===== src/rtl/pclk_seq.sv =====
// rtl/pclk_seq.sv - four-phase power-clock sequencer with quarter counter and clean drain
// Phase k runs UP/HOLD/DN/WAIT offset by k quarters; each phase re-arms only at its own UP boundary.
module pclk_seq #(
   parameter int              CNT_W    = 4,
   parameter logic [CNT_W-1:0] QLEN_RST = 4'd3
) (
   input  logic             clk,
   input  logic             rst,
   input  logic             run_req,
   input  logic [CNT_W-1:0] qlen_in,
   output logic [7:0]       ph_st,
   output logic [CNT_W-1:0] ramp_step,
   output logic [1:0]       quarter,
   output logic             tick,
   output logic             busy,
   output logic             run_ack
);

   localparam logic [1:0] ST_WAIT = 2'b11;

   logic [CNT_W-1:0] qlen_r;
   logic [CNT_W-1:0] cnt;
   logic [1:0]       q;
   logic [3:0]       act;
   logic             idle;
   logic             boundary;
   logic [1:0]       q_nxt;
   logic [3:0]       act_bnd;

   assign idle     = (act == 4'b0000);
   assign boundary = !idle && (cnt == qlen_r);
   assign q_nxt    = q + 2'd1;

   // At a boundary only the phase about to enter UP samples run_req.
   always_comb begin
      act_bnd        = act;
      act_bnd[q_nxt] = run_req;
   end

   always_ff @(posedge clk or posedge rst) begin
      if (rst) begin
         act    <= 4'b0000;
         cnt    <= '0;
         q      <= 2'd0;
         qlen_r <= QLEN_RST;
      end else if (idle) begin
         qlen_r <= qlen_in;
         cnt    <= '0;
         q      <= 2'd0;
         act    <= {3'b000, run_req};
      end else if (boundary) begin
         cnt <= '0;
         q   <= (act_bnd == 4'b0000) ? 2'd0 : q_nxt;
         act <= act_bnd;
      end else begin
         cnt <= cnt + CNT_W'(1);
      end
   end

   always_comb begin
      ph_st = 8'hFF;
      for (int k = 0; k < 4; k++) begin
         ph_st[2*k +: 2] = act[k] ? (q - 2'(k)) : ST_WAIT;
      end
   end

   assign ramp_step = cnt;
   assign quarter   = q;
   assign tick      = boundary;
   assign busy      = !idle;
   assign run_ack   = &act;

endmodule


===== config.mk =====
export PLATFORM = ihp-sg13g2
export DESIGN_NAME = pclk_seq
export DESIGN_NICKNAME = d
export VERILOG_FILES = /design/src/rtl/pclk_seq.sv
export SDC_FILE = /design/constraint.sdc
export NUM_CORES = 1
export LEC_CHECK = 0
export ABC_AREA = 1
export BUFFER_PORTS_ARGS = -buffer_cell sg13g2_buf_2
export CORE_AREA = 20 20 83 86
export CTS_CLUSTER_DIAMETER = 120
export DETAILED_ROUTE_END_ITERATION = 12
export DIE_AREA = 0 0 103 106
export GPL_TIMING_DRIVEN = 0
export HOLD_SLACK_MARGIN = 0.05
export PLACE_DENSITY_LB_ADDON = 0.3
export REMOVE_ABC_BUFFERS = 1
export SYNTH_ARGS = -nofsm -noshare
export SYNTH_HDL_FRONTEND = slang
export SYNTH_SLANG_ARGS = --single-unit
export TNS_END_PERCENT = 10

===== constraint.sdc =====
create_clock -name clk -period 1.2 [get_ports clk]
set_input_delay 0.24 -clock clk [delete_from_list [all_inputs] [get_ports clk]]
set_output_delay 0.24 -clock clk [all_outputs]
set_load 0.01 [all_outputs]

Yosys cells after proc, flatten, opt, wreduce, memory -nomap -nowiden
Index checks and enable logic that the tools add are counted.
- flip-flop bits (word level): 14
- bits of input ports: 7
- output and inout port bits: 17
- word-level logic and storage cells: 33
- $add $sub $neg: 5
- magnitude comparators: 2
- eq/ne operators: 1
- multiplexer cells: 14
- reductions and logical operators: 7
- operators with widths (kind ; count):
    two-way mux 4 bit ; 4
    two-way mux 2 bit ; 7
    logical NOT 4 bit ; 2
    adder 4 x 1 -> 4 bit, second input constant ; 1
    bitwise mux 4 bit ; 1
    == test 4 bit ; 1
    AND reduction 4 bit ; 1
    subtractor 2 bit, second input constant ; 2
    < comparator 2 x 3 -> 1 bit, second input constant ; 1
    adder 2 x 1 -> 2 bit, second input constant ; 1
    demux 1 bit (select 2 bit) ; 1
    >= comparator 2 x 1 -> 1 bit, second input constant ; 1
    logical AND 1 bit ; 2
    nonzero test 2 bit ; 1
    subtractor 2 x 1 -> 2 bit, second input constant ; 1
    logical NOT 1 bit ; 1
    two-way mux 1 bit ; 1

Depth between registers and ports, before layout
Gate-level depths: netlist (run 1).
- depth after elaboration: 10
- gate-level depth with buffers: 10
- depth with buffers taken out: 9

Worst setup path before layout (run 1)
Ideal clock, no wire load.
- kind: register to register
- start point: register cnt[1], in the netlist ramp_step[1]
- end point: register act[0]
- setup time: 0.133 ns
- arrival: 0.803 ns
- required time: 1.067 ns
- slack: 0.264 ns
- stages on the path, launching flop included: 6
- buffers on the path: 0
- period minus slack after synthesis: 0.936 ns
- path through: dfrbpq_1 > xor2_1 > nand2_2 > o21ai_1 > nand2_1 > o21ai_1
- word-level cells in the longest chain between the ends: 3
- RTL lines (what ; RTL line ; source):
    from (decl) ; 22 ; logic [CNT_W-1:0] cnt;
    from (signal assigned) ; 56 ; cnt <= cnt + CNT_W'(1);
    == test 4 bit ; 31 ; assign boundary = !idle && (cnt == qlen_r);
    logical AND 1 bit ; 31 ;
    nonzero test 2 bit (no line) ; -- ;
    to (signal assigned) ; 50 ; act <= {3'b000, run_req};
    to (signal assigned) ; 54 ; act <= act_bnd;
    to (decl) ; 24 ; logic [3:0] act;
No other way between the ends.
A chain may end at the register's enable or synchronous reset.

Worst setup path after layout (run 1)
- start point: register act[2]
- end point: output tick
- word-level cells in the longest chain between the ends: 3
- RTL lines (what ; RTL line ; source):
    logical NOT 4 bit ; 30 ; assign idle = (act == 4'b0000);
    logical NOT 1 bit ; 31 ;
    logical AND 1 bit ; 31 ;
    to (decl) ; 14 ; output logic tick,
No other way between the ends.

==> results of run 1 <==
==> final timing paths <==
path / to / cells past startpoint
worst max register to register: quarter[1]$_DFFE_PP0P_ / 9
worst min register to register: qlen_r[1]$_DFFE_PP1P_ / 2
worst max-delay path: tick / 6
worst min-delay path: qlen_r[0]$_DFFE_PP1P_ / 2
max in group asynchronous: act[2]$_DFFE_PP0P_ / 3
min in group asynchronous: quarter[1]$_DFFE_PP0P_ / 3
==> power groups by stage <==
stage | clock, mW | sequential [mW] | combinational (mW)
after floorplan | 0 | 1.11 | 0.598
after global placement | 0 | 1.13 | 0.907
after detailed placement | 0 | 1.09 | 0.992
after CTS | 0.145 | 1.08 | 1.02
after global routing | 0.162 | 1.10 | 1.20
final | 0.139 | 1.08 | 1.06
==> per-layer routing <==
metal   global-route usage  wire length, um
Metal5                   0                0
Metal4                   0               32
Metal3              0.0635             1360
Metal2              0.0952             1500
==> synth_stat cells <==
master / count
nand2_2: 1
nor2b_1: 2
inv_1: 11
buf_2: 1
nand2_1: 29
nor3_1: 5
o21ai_1: 5
buf_4: 2
a21oi_1: 5
inv_2: 1
nor2_1: 16
nor4_1: 1
nand2b_1: 1
mux2_1: 2
xnor2_1: 3
dfrbpq_1: 14
nand3_1: 2
xor2_1: 4
nor2_2: 1
==> through the flow <==
step | setup slack [ns] | util | power, mW | TNS [ns] | hold slack [ns]
after floorplan | 0.0996 | - | 1.71 | 0 | 0.276
after global placement | -0.130 | 0.435 | 2.03 | -0.542 | 0.291
after detailed placement | 0.00980 | 0.448 | 2.09 | 0 | 0.292
after CTS | 0.00829 | 0.461 | 2.24 | 0 | 0.190
after global routing | -0.0783 | 0.473 | 2.46 | -0.159 | 0.192
final | 0.0156 | 0.473 | 2.28 | 0 | 0.192
==> kinds of logic (layout without fill, tap and decap cells) <==
group	Yosys count	in the layout	synth area share
flops	14	14	0.467
compound gates	10	10	0.0617
buf+inv	15	50	0.0716
simple gates	58	58	0.306
mux	2	2	0.0247
xor+xnor	7	7	0.0691
==> state kept, by name, indices dropped and copies added (netlist names) <==
| signal | flops |
|---|---|
| act | 4 |
| qlen_r | 4 |
| ramp_step | 4 |
| quarter | 2 |
==> timing repair <==
item | in CTS | in global routing
setup endpoints to repair | 2 | 10
pin swaps | 1 | 0
setup buffers | 2 | 3
gates resized for setup | 3 | 7
==> layout make-up <==
class / instances / share of cell area
sequential: 14 / 0.386
clock buffer: 3 / 0.0152
inverter: 12 / 0.0396
timing repair buffer: 35 / 0.177
multi-input combinational: 77 / 0.382
==> metrics, run 1 <==
status complete, no violations; dominant cell type by count on the critical path buf_2; final worst path period share 0.987; number of buffers on the longest clock path 2; placement row count 16; Slew @ Worst Pin 0.250 ns; switching power summed over all nets 795 uW; number of max-fanout violations in the final report 0; number of setup violations in the final report 0; setup repair after global routing missed its margin true; synth top area cells dfrbpq_1 (47%), nand2_1 (14%), nor2_1 (7.9%); initial drt markers 67; DIE HEIGHT 106 um; fin cells 141; vias per cell 5.15; Area Growth Syn to Fin 21.5%; crit-path max FO 4; logic gate share of total power 0.464; count of hold-fix buffers inserted at cts 0; share of power burned in the clock network 0.061; Internal Power 1.49 mW; number of clock sinks 14; Filler Cell Count 245; PortBufs 23; Worst EP required 0.96 ns; cell taking the most area after synthesis dfrbpq_1; total standard cell area after synthesis 0.00147 mm2; YS warnings 1; critical setup path kind register to output port; power share of the sequential group 0.475; Worst Path Buf+Inv 3; Final HPWL DP 2270 um; largest delay contributor family on the critical path simple AND/OR/NAND/NOR gates; clock root buffer buf_2; standard cell core area 0.00377 mm2; largest net degree at the start of global routing 9; average wire per standard cell 20.5 um; insertion delay to the later sink of the worst-skew pair 0.17 ns; Max Cap Viol 0; Storage cell area 689 um2; DRT Pass-1 Iters 4; net count of the finished layout 150; Residual DRC 0; register-to-register setup slack 0.06 ns; number of max-slew violations in the final report 0; Routed WL 2890 um; final number of hold-violating endpoints 0; RD Place Congestion 0.511; first-pass GRT wire length 4560 um; register bit total from synthesis 14; post-route cell area 0.00179 mm2; delay of the slowest critical-path stage 0.21 ns; worst supply voltage drop on vdd 0.00632 V; CTS clk-pin slew, worst paths 0.08 ns; worst relative slew slack 0.900; critical path, cell by cell inv_1 -> nand3_1 -> buf_2 -> nand2_1 -> nor2_2 -> buf_2; Final ANT Viol Nets 0; Max Clock Skew 0.00507 ns; GR Util All Layers 0.0385; CP arrival 0.94 ns; final period demand of the worst path 1.18 ns; Antenna Cells 0; number of tapcells 0; Worst setup EP type output port; Worst Setup Start Kind register; Synth top area share 0.467; Leak Pwr 130 nW; Critical-path top delay cell dfrbpq_1; placed cell area 0.00169 mm2; most frequent cells in the layout buf_2 (29), nand2_1 (28), nor2_1 (16), dfrbpq_1 (12), inv_1 (9); Synth Area per Inst 13.9 um2; number of antenna violations at the first check in global routing 0; Placed Cells incl. Taps 133; Die Footprint 0.0109 mm2; area taken by multi-input logic gates 682 um2; sequential area share after synthesis 0.467; PwrDens 1280 mW/mm2; H-tree levels 1; number of clock buffers inserted by TritonCTS 3; Peak Freq 844 MHz; worst min path class primary input to register; aggregate global routing overflow 0; vias in the first global route 741; Switching Fraction 0.349; effective utilization at floorplan 0.389; number of I/O pins 24; first element of the critical path act[2]$_DFFE_PP0P_; share of cells above drive strength 1 0.277; number of vias in the routed layout 726; startpoint of the worst register-to-register path act[2]$_DFFE_PP0P_; clock tree from TritonCTS built; Die X 103 um; most common cell after layout, fill and taps aside buf_2; cell count after synthesis 106; hold path startpoint qlen_in[0]; post-synth cell types 19
No activity file was read; power rests on OpenSTA's default activity.
==> run 2: changes to the inputs <==
PLACE_DENSITY_LB_ADDON = not set   (was 0.3)
==> run 2 against run 1 <==
Compared with the run above: clock skew shrank 0.0012 ns; fmax grew 4.2%; utilization grew 0.58 points; routed wire length grew 2.0%; via count grew 4.4%; non-clock buffer count grew 1; global-route usage grew 0.058 points; power grew 0.88%; setup slack gained 0.048 ns.
==> metrics, run 2 (synthesized netlist as in run 1, its figures left out) <==
Worst setup EP type output port; hold path startpoint qlen_in[0]; Routed WL 2940 um; effective utilization at floorplan 0.389; Internal Power 1.49 mW; Leak Pwr 127 nW; Slew @ Worst Pin 0.361 ns; delay of the slowest critical-path stage 0.21 ns; power share of the sequential group 0.478; Metal4 usage in global routing 0; number of max-slew violations in the final report 0; Peak Freq 880 MHz; clock root buffer buf_2; Die Footprint 0.0109 mm2; number of setup violations in the final report 0; most used routing layer in global routing Metal2; number of max-fanout violations in the final report 0; worst relative slew slack 0.856; number of clock buffers inserted by TritonCTS 3; first-pass GRT wire length 4630 um; worst slack, placed 0.0140 ns; number of vias in the routed layout 758; startpoint of the worst register-to-register path ramp_step[1]$_DFF_PP0_; Final ANT Viol Nets 0; logic gate share of total power 0.461; net count of the finished layout 151; critical setup path kind register to output port; first element of the critical path act[2]$_DFFE_PP0P_; grt Metal2 use 0.0966; H-tree levels 1; vias in the first global route 751; number of I/O pins 24; placement row count 16; status complete, no violations; most frequent cells in the layout nand2_1 (27), buf_2 (26), nor2_1 (16), buf_1 (10), inv_1 (9); final worst path period share 0.947; count of hold-fix buffers inserted at cts 0; standard cell core area 0.00377 mm2; number of tapcells 0; number of antenna violations at the first check in global routing 0; Max Clock Skew 0.00384 ns; Worst Path Buf+Inv 3; Antenna Cells 0; smallest setup slack after layout 0.0634 ns; Worst EP required 0.96 ns; Storage cell area 699 um2; CP arrival 0.90 ns; critical path, cell by cell inv_1 -> nand3_1 -> buf_4 -> nand2_2 -> nor2_2 -> buf_2; initial drt markers 42; Area Growth Syn to Fin 23.0%; average wire per standard cell 20.7 um; Worst Setup Start Kind register; Final HPWL DP 2400 um; DIE HEIGHT 106 um; CTS clk-pin slew, worst paths 0.08 ns; DRT Pass-1 Iters 4; register-to-register setup slack 0.11 ns; Critical-path top delay cell dfrbpq_2; depth of the most critical reg-to-reg path 5; total negative slack 0 ns; insertion delay to the later sink of the worst-skew pair 0.17 ns; most common cell after layout, fill and taps aside nand2_1; final period demand of the worst path 1.14 ns; switching power summed over all nets 808 uW; worst min path class primary input to register; Residual DRC 0; worst supply voltage drop on vdd 0.00831 V; vias per cell 5.34; area taken by multi-input logic gates 686 um2; share of cells above drive strength 1 0.303; final number of hold-violating endpoints 0; number of cells on the worst hold path 2; aggregate global routing overflow 0; Filler Cell Count 247; Switching Fraction 0.351; number of clock sinks 14; GR Util All Layers 0.0391; PwrDens 1270 mW/mm2; Die X 103 um; Max Cap Viol 0; share of power burned in the clock network 0.061; RD Place Congestion 0.537; PortBufs 23; critical path depth 6; largest net degree at the start of global routing 9; fraction of Metal3 tracks used by global routing 0.0645; crit-path max FO 4; largest delay contributor family on the critical path buffers and inverters; number of buffers on the longest clock path 2; clock tree from TritonCTS built
[run 2: changes by cell type in the layout (fill, tap and decap cells not counted)]
cell	before	now
buf_2	29	26
dfrbpq_2	2	7
buf_1	7	10
nand2_1	28	27
buf_4	2	3
dfrbpq_1	12	7
nand2_2	2	3
[run 2: cell type report]
| cell class | instances | area share |
|---|---|---|
| Timing Repair Buffer | 36 | 0.180 |
| Multi-Input combinational cell | 77 | 0.380 |
| Inverter | 12 | 0.0392 |
| Clock buffer | 3 | 0.0151 |
| Sequential cell | 14 | 0.387 |
[run 2: worst paths after layout]
check / end
setup / recovery: tick
setup reg to reg: act[0]$_DFFE_PP0P_
hold / removal: qlen_r[0]$_DFFE_PP1P_
max in group asynchronous: ramp_step[3]$_DFF_PP0_
min in group asynchronous: quarter[1]$_DFFE_PP0P_
hold reg to reg: ramp_step[0]$_DFF_PP0_
[run 2: timing repair]
action / CTS / global route
pin swaps: 1 / 0
endpoints found under the setup margin: 2 / 3
gates resized for setup: 6 / 11
setup buffers: 1 / 5
[run 2: power groups by stage]
| stage | clock network (mW) | registers, mW | logic [mW] |
|---|---|---|---|
| final | 0.141 | 1.10 | 1.06 |
| after global routing | 0.162 | 1.12 | 1.19 |
| after detailed placement | 0 | 1.10 | 0.997 |
| after global placement | 0 | 1.13 | 0.905 |
| after CTS | 0.144 | 1.09 | 1.03 |
| after floorplan | 0 | 1.11 | 0.598 |
[run 2: routing by layer]
layer	vias up	wire length [um]
Metal5	-	0
Metal4	0	81
Metal3	13	1420
Metal2	331	1440
Metal1	414	-
[run 2: worst register-to-register path, delay by kind of cell, from the launching register on]
kind / cells / stage delay (ns)
compound gates: 2 / 0.37
xor+xnor: 1 / 0.14
flops: 1 / 0.24
simple gates: 2 / 0.20
[run 2: per-stage QoR]
step	hold slack [ns]	std cells	utilization	total power [mW]	instance area [um2]
after floorplan	0.276	103	-	1.71	1430
after global placement	0.292	126	0.435	2.03	1640
after global routing	0.189	142	0.479	2.47	1810
final	0.207	142	0.479	2.30	1810
after detailed placement	0.310	133	0.448	2.10	1690
after CTS	0.204	137	0.462	2.26	1740
==> run 3: changes to the inputs <==
BUFFER_PORTS_ARGS = -buffer_cell sg13g2_buf_4   (was -buffer_cell sg13g2_buf_2)
==> run 3 against run 2 <==
Compared with the run above: count of clock-buffer cells in the layout is the same; sequential power is essentially flat; non-clock buffer count shrank 1; largest cell class unchanged; cell count shrank 0.70%; routed wire length grew 1.1%.
==> metrics, run 3 (synthesized netlist as in run 1, its figures left out) <==
Slew @ Worst Pin 0.253 ns; H-tree levels 1; number of I/O pins 24; Setup crit end tick; Die X 103 um; Worst setup EP type output port; grt Metal2 use 0.0952; Internal Power 1.62 mW; number of antenna violations at the first check in global routing 0; RD Place Congestion 0.534; Peak Freq 888 MHz; largest net degree at the start of global routing 9; final worst path period share 0.938; placed cell area 0.00182 mm2; placement row count 16; GR Util All Layers 0.0390; CP arrival 0.89 ns; logic gate share of total power 0.489; critical setup path kind register to output port; number of clock sinks 14; Filler Cell Count 226; Worst Path Buf+Inv 3; first-pass GRT wire length 4660 um; worst hold slack 0.210 ns; largest delay contributor family on the critical path buffers and inverters; number of buffers on the longest clock path 2; power share of the sequential group 0.455; destination of the worst register-to-register timing path quarter[0]$_DFFE_PP0P_; share of power burned in the clock network 0.057; most common cell after layout, fill and taps aside nand2_1; area taken by multi-input logic gates 682 um2; number of vias in the routed layout 735; setup repair after global routing missed its margin true; depth of the most critical reg-to-reg path 9; register-to-register setup slack 0.09 ns; first element of the critical path act[2]$_DFFE_PP0P_; Routed WL 2980 um; average wire per standard cell 21.1 um; critical path, cell by cell inv_1 -> nand3_1 -> buf_2 -> nand2_2 -> nor2_2 -> buf_4; final number of hold-violating endpoints 0; worst min path class primary input to register; Metal4 usage in global routing 0; Switching Fraction 0.334; Max Cap Viol 0; Final ANT Viol Nets 0; Max Clock Skew 0.00454 ns; clock tree from TritonCTS built; PortBufs 23; number of setup violations in the final report 0; net count of the finished layout 150; Worst Setup Start Kind register; post-route cell area 0.00193 mm2; Critical-path top delay cell dfrbpq_2; count of hold-fix buffers inserted at cts 0; fraction of Metal3 tracks used by global routing 0.0652; CTS clk-pin slew, worst paths 0.08 ns; Area Growth Syn to Fin 31.0%; Residual DRC 0; switching power summed over all nets 814 uW; hold path startpoint qlen_in[0]; Die Footprint 0.0109 mm2; worst relative slew slack 0.899; Leak Pwr 127 nW; status complete, no violations; standard cell core area 0.00377 mm2; vias in the first global route 751; Final HPWL DP 2390 um; vias per cell 5.21; initial drt markers 22; insertion delay to the later sink of the worst-skew pair 0.17 ns; Worst EP required 0.96 ns; final period demand of the worst path 1.13 ns; DIE HEIGHT 106 um; number of tapcells 0; PwrDens 1270 mW/mm2; aggregate global routing overflow 0; most used routing layer in global routing Metal2; Storage cell area 697 um2; share of cells above drive strength 1 0.298; DRT Pass-1 Iters 4; most frequent cells in the layout nand2_1 (28), buf_4 (24), nor2_1 (16), inv_1 (10), dfrbpq_1 (8); number of max-slew violations in the final report 0; startpoint of the worst register-to-register path act[3]$_DFFE_PP0P_; worst supply voltage drop on vdd 0.0157 V; number of clock buffers inserted by TritonCTS 3; delay of the slowest critical-path stage 0.21 ns; Antenna Cells 0; crit-path max FO 4; effective utilization at floorplan 0.389; total negative slack 0 ns; number of max-fanout violations in the final report 0; clock root buffer buf_2; critical path depth 6
-- run 3: layer usage --
| metal | vias to the layer above | wire length, um | part of all wire |
|---|---|---|---|
| Metal1 | 413 | - | - |
| Metal2 | 314 | 1490 | 0.50 |
| Metal3 | 8 | 1440 | 0.49 |
| Metal4 | 0 | 41 | 0.014 |
| Metal5 | - | 0 | 0 |
-- run 3: layout make-up --
type,instances,share of cell area
inverters,12,0.0358
flip-flops and latches,14,0.362
repair buffers,35,0.234
clock buffers,3,0.0141
multi-input cells,77,0.354
-- run 3: through the flow --
step           total power [mW]  worst slack, ns  utilization  cells
6_report                   2.44           0.0740        0.510    141
2_1_floorplan              1.71           0.0996            -    103
3_3_place_gp               2.17           -0.152        0.468    126
4_1_cts                    2.38          0.00436        0.494    138
3_5_place_dp               2.22         -0.00965        0.481    133
5_1_grt                    2.62         -0.00805        0.510    141
-- run 3: worst register-to-register path, stage by stage, from the launching register on --
cell      delay, ns
dfrbpq_2       0.22
nor2_1         0.06
nand3_1        0.13
buf_2          0.12
buf_1          0.14
o21ai_1        0.09
buf_2          0.13
inv_2          0.04
nand2_1        0.03
nand2_1        0.05
-- run 3: power groups by stage --
stage	clock network [mW]	registers [mW]	logic [mW]
6_report	0.138	1.11	1.19
5_1_grt	0.158	1.13	1.32
4_1_cts	0.144	1.09	1.14
3_5_place_dp	0	1.10	1.12
3_3_place_gp	0	1.14	1.03
2_1_floorplan	0	1.11	0.598
-- run 3: worst min-delay path by stage --
stage	endpoint	depth (start not counted)
after floorplan	qlen_r[1]$_DFFE_PP1P_	2
after global placement	qlen_r[1]$_DFFE_PP1P_	2
after detailed placement	qlen_r[1]$_DFFE_PP1P_	2
after CTS	qlen_r[0]$_DFFE_PP1P_	2
after global routing	qlen_r[0]$_DFFE_PP1P_	2
final	qlen_r[0]$_DFFE_PP1P_	2
-- run 3: what timing repair did --
item | in CTS | in global routing
resized for setup | 4 | 10
pin swaps | 1 | 1
endpoints found under the setup margin | 2 | 8
setup buffers | 2 | 3
cloned | 0 | 0
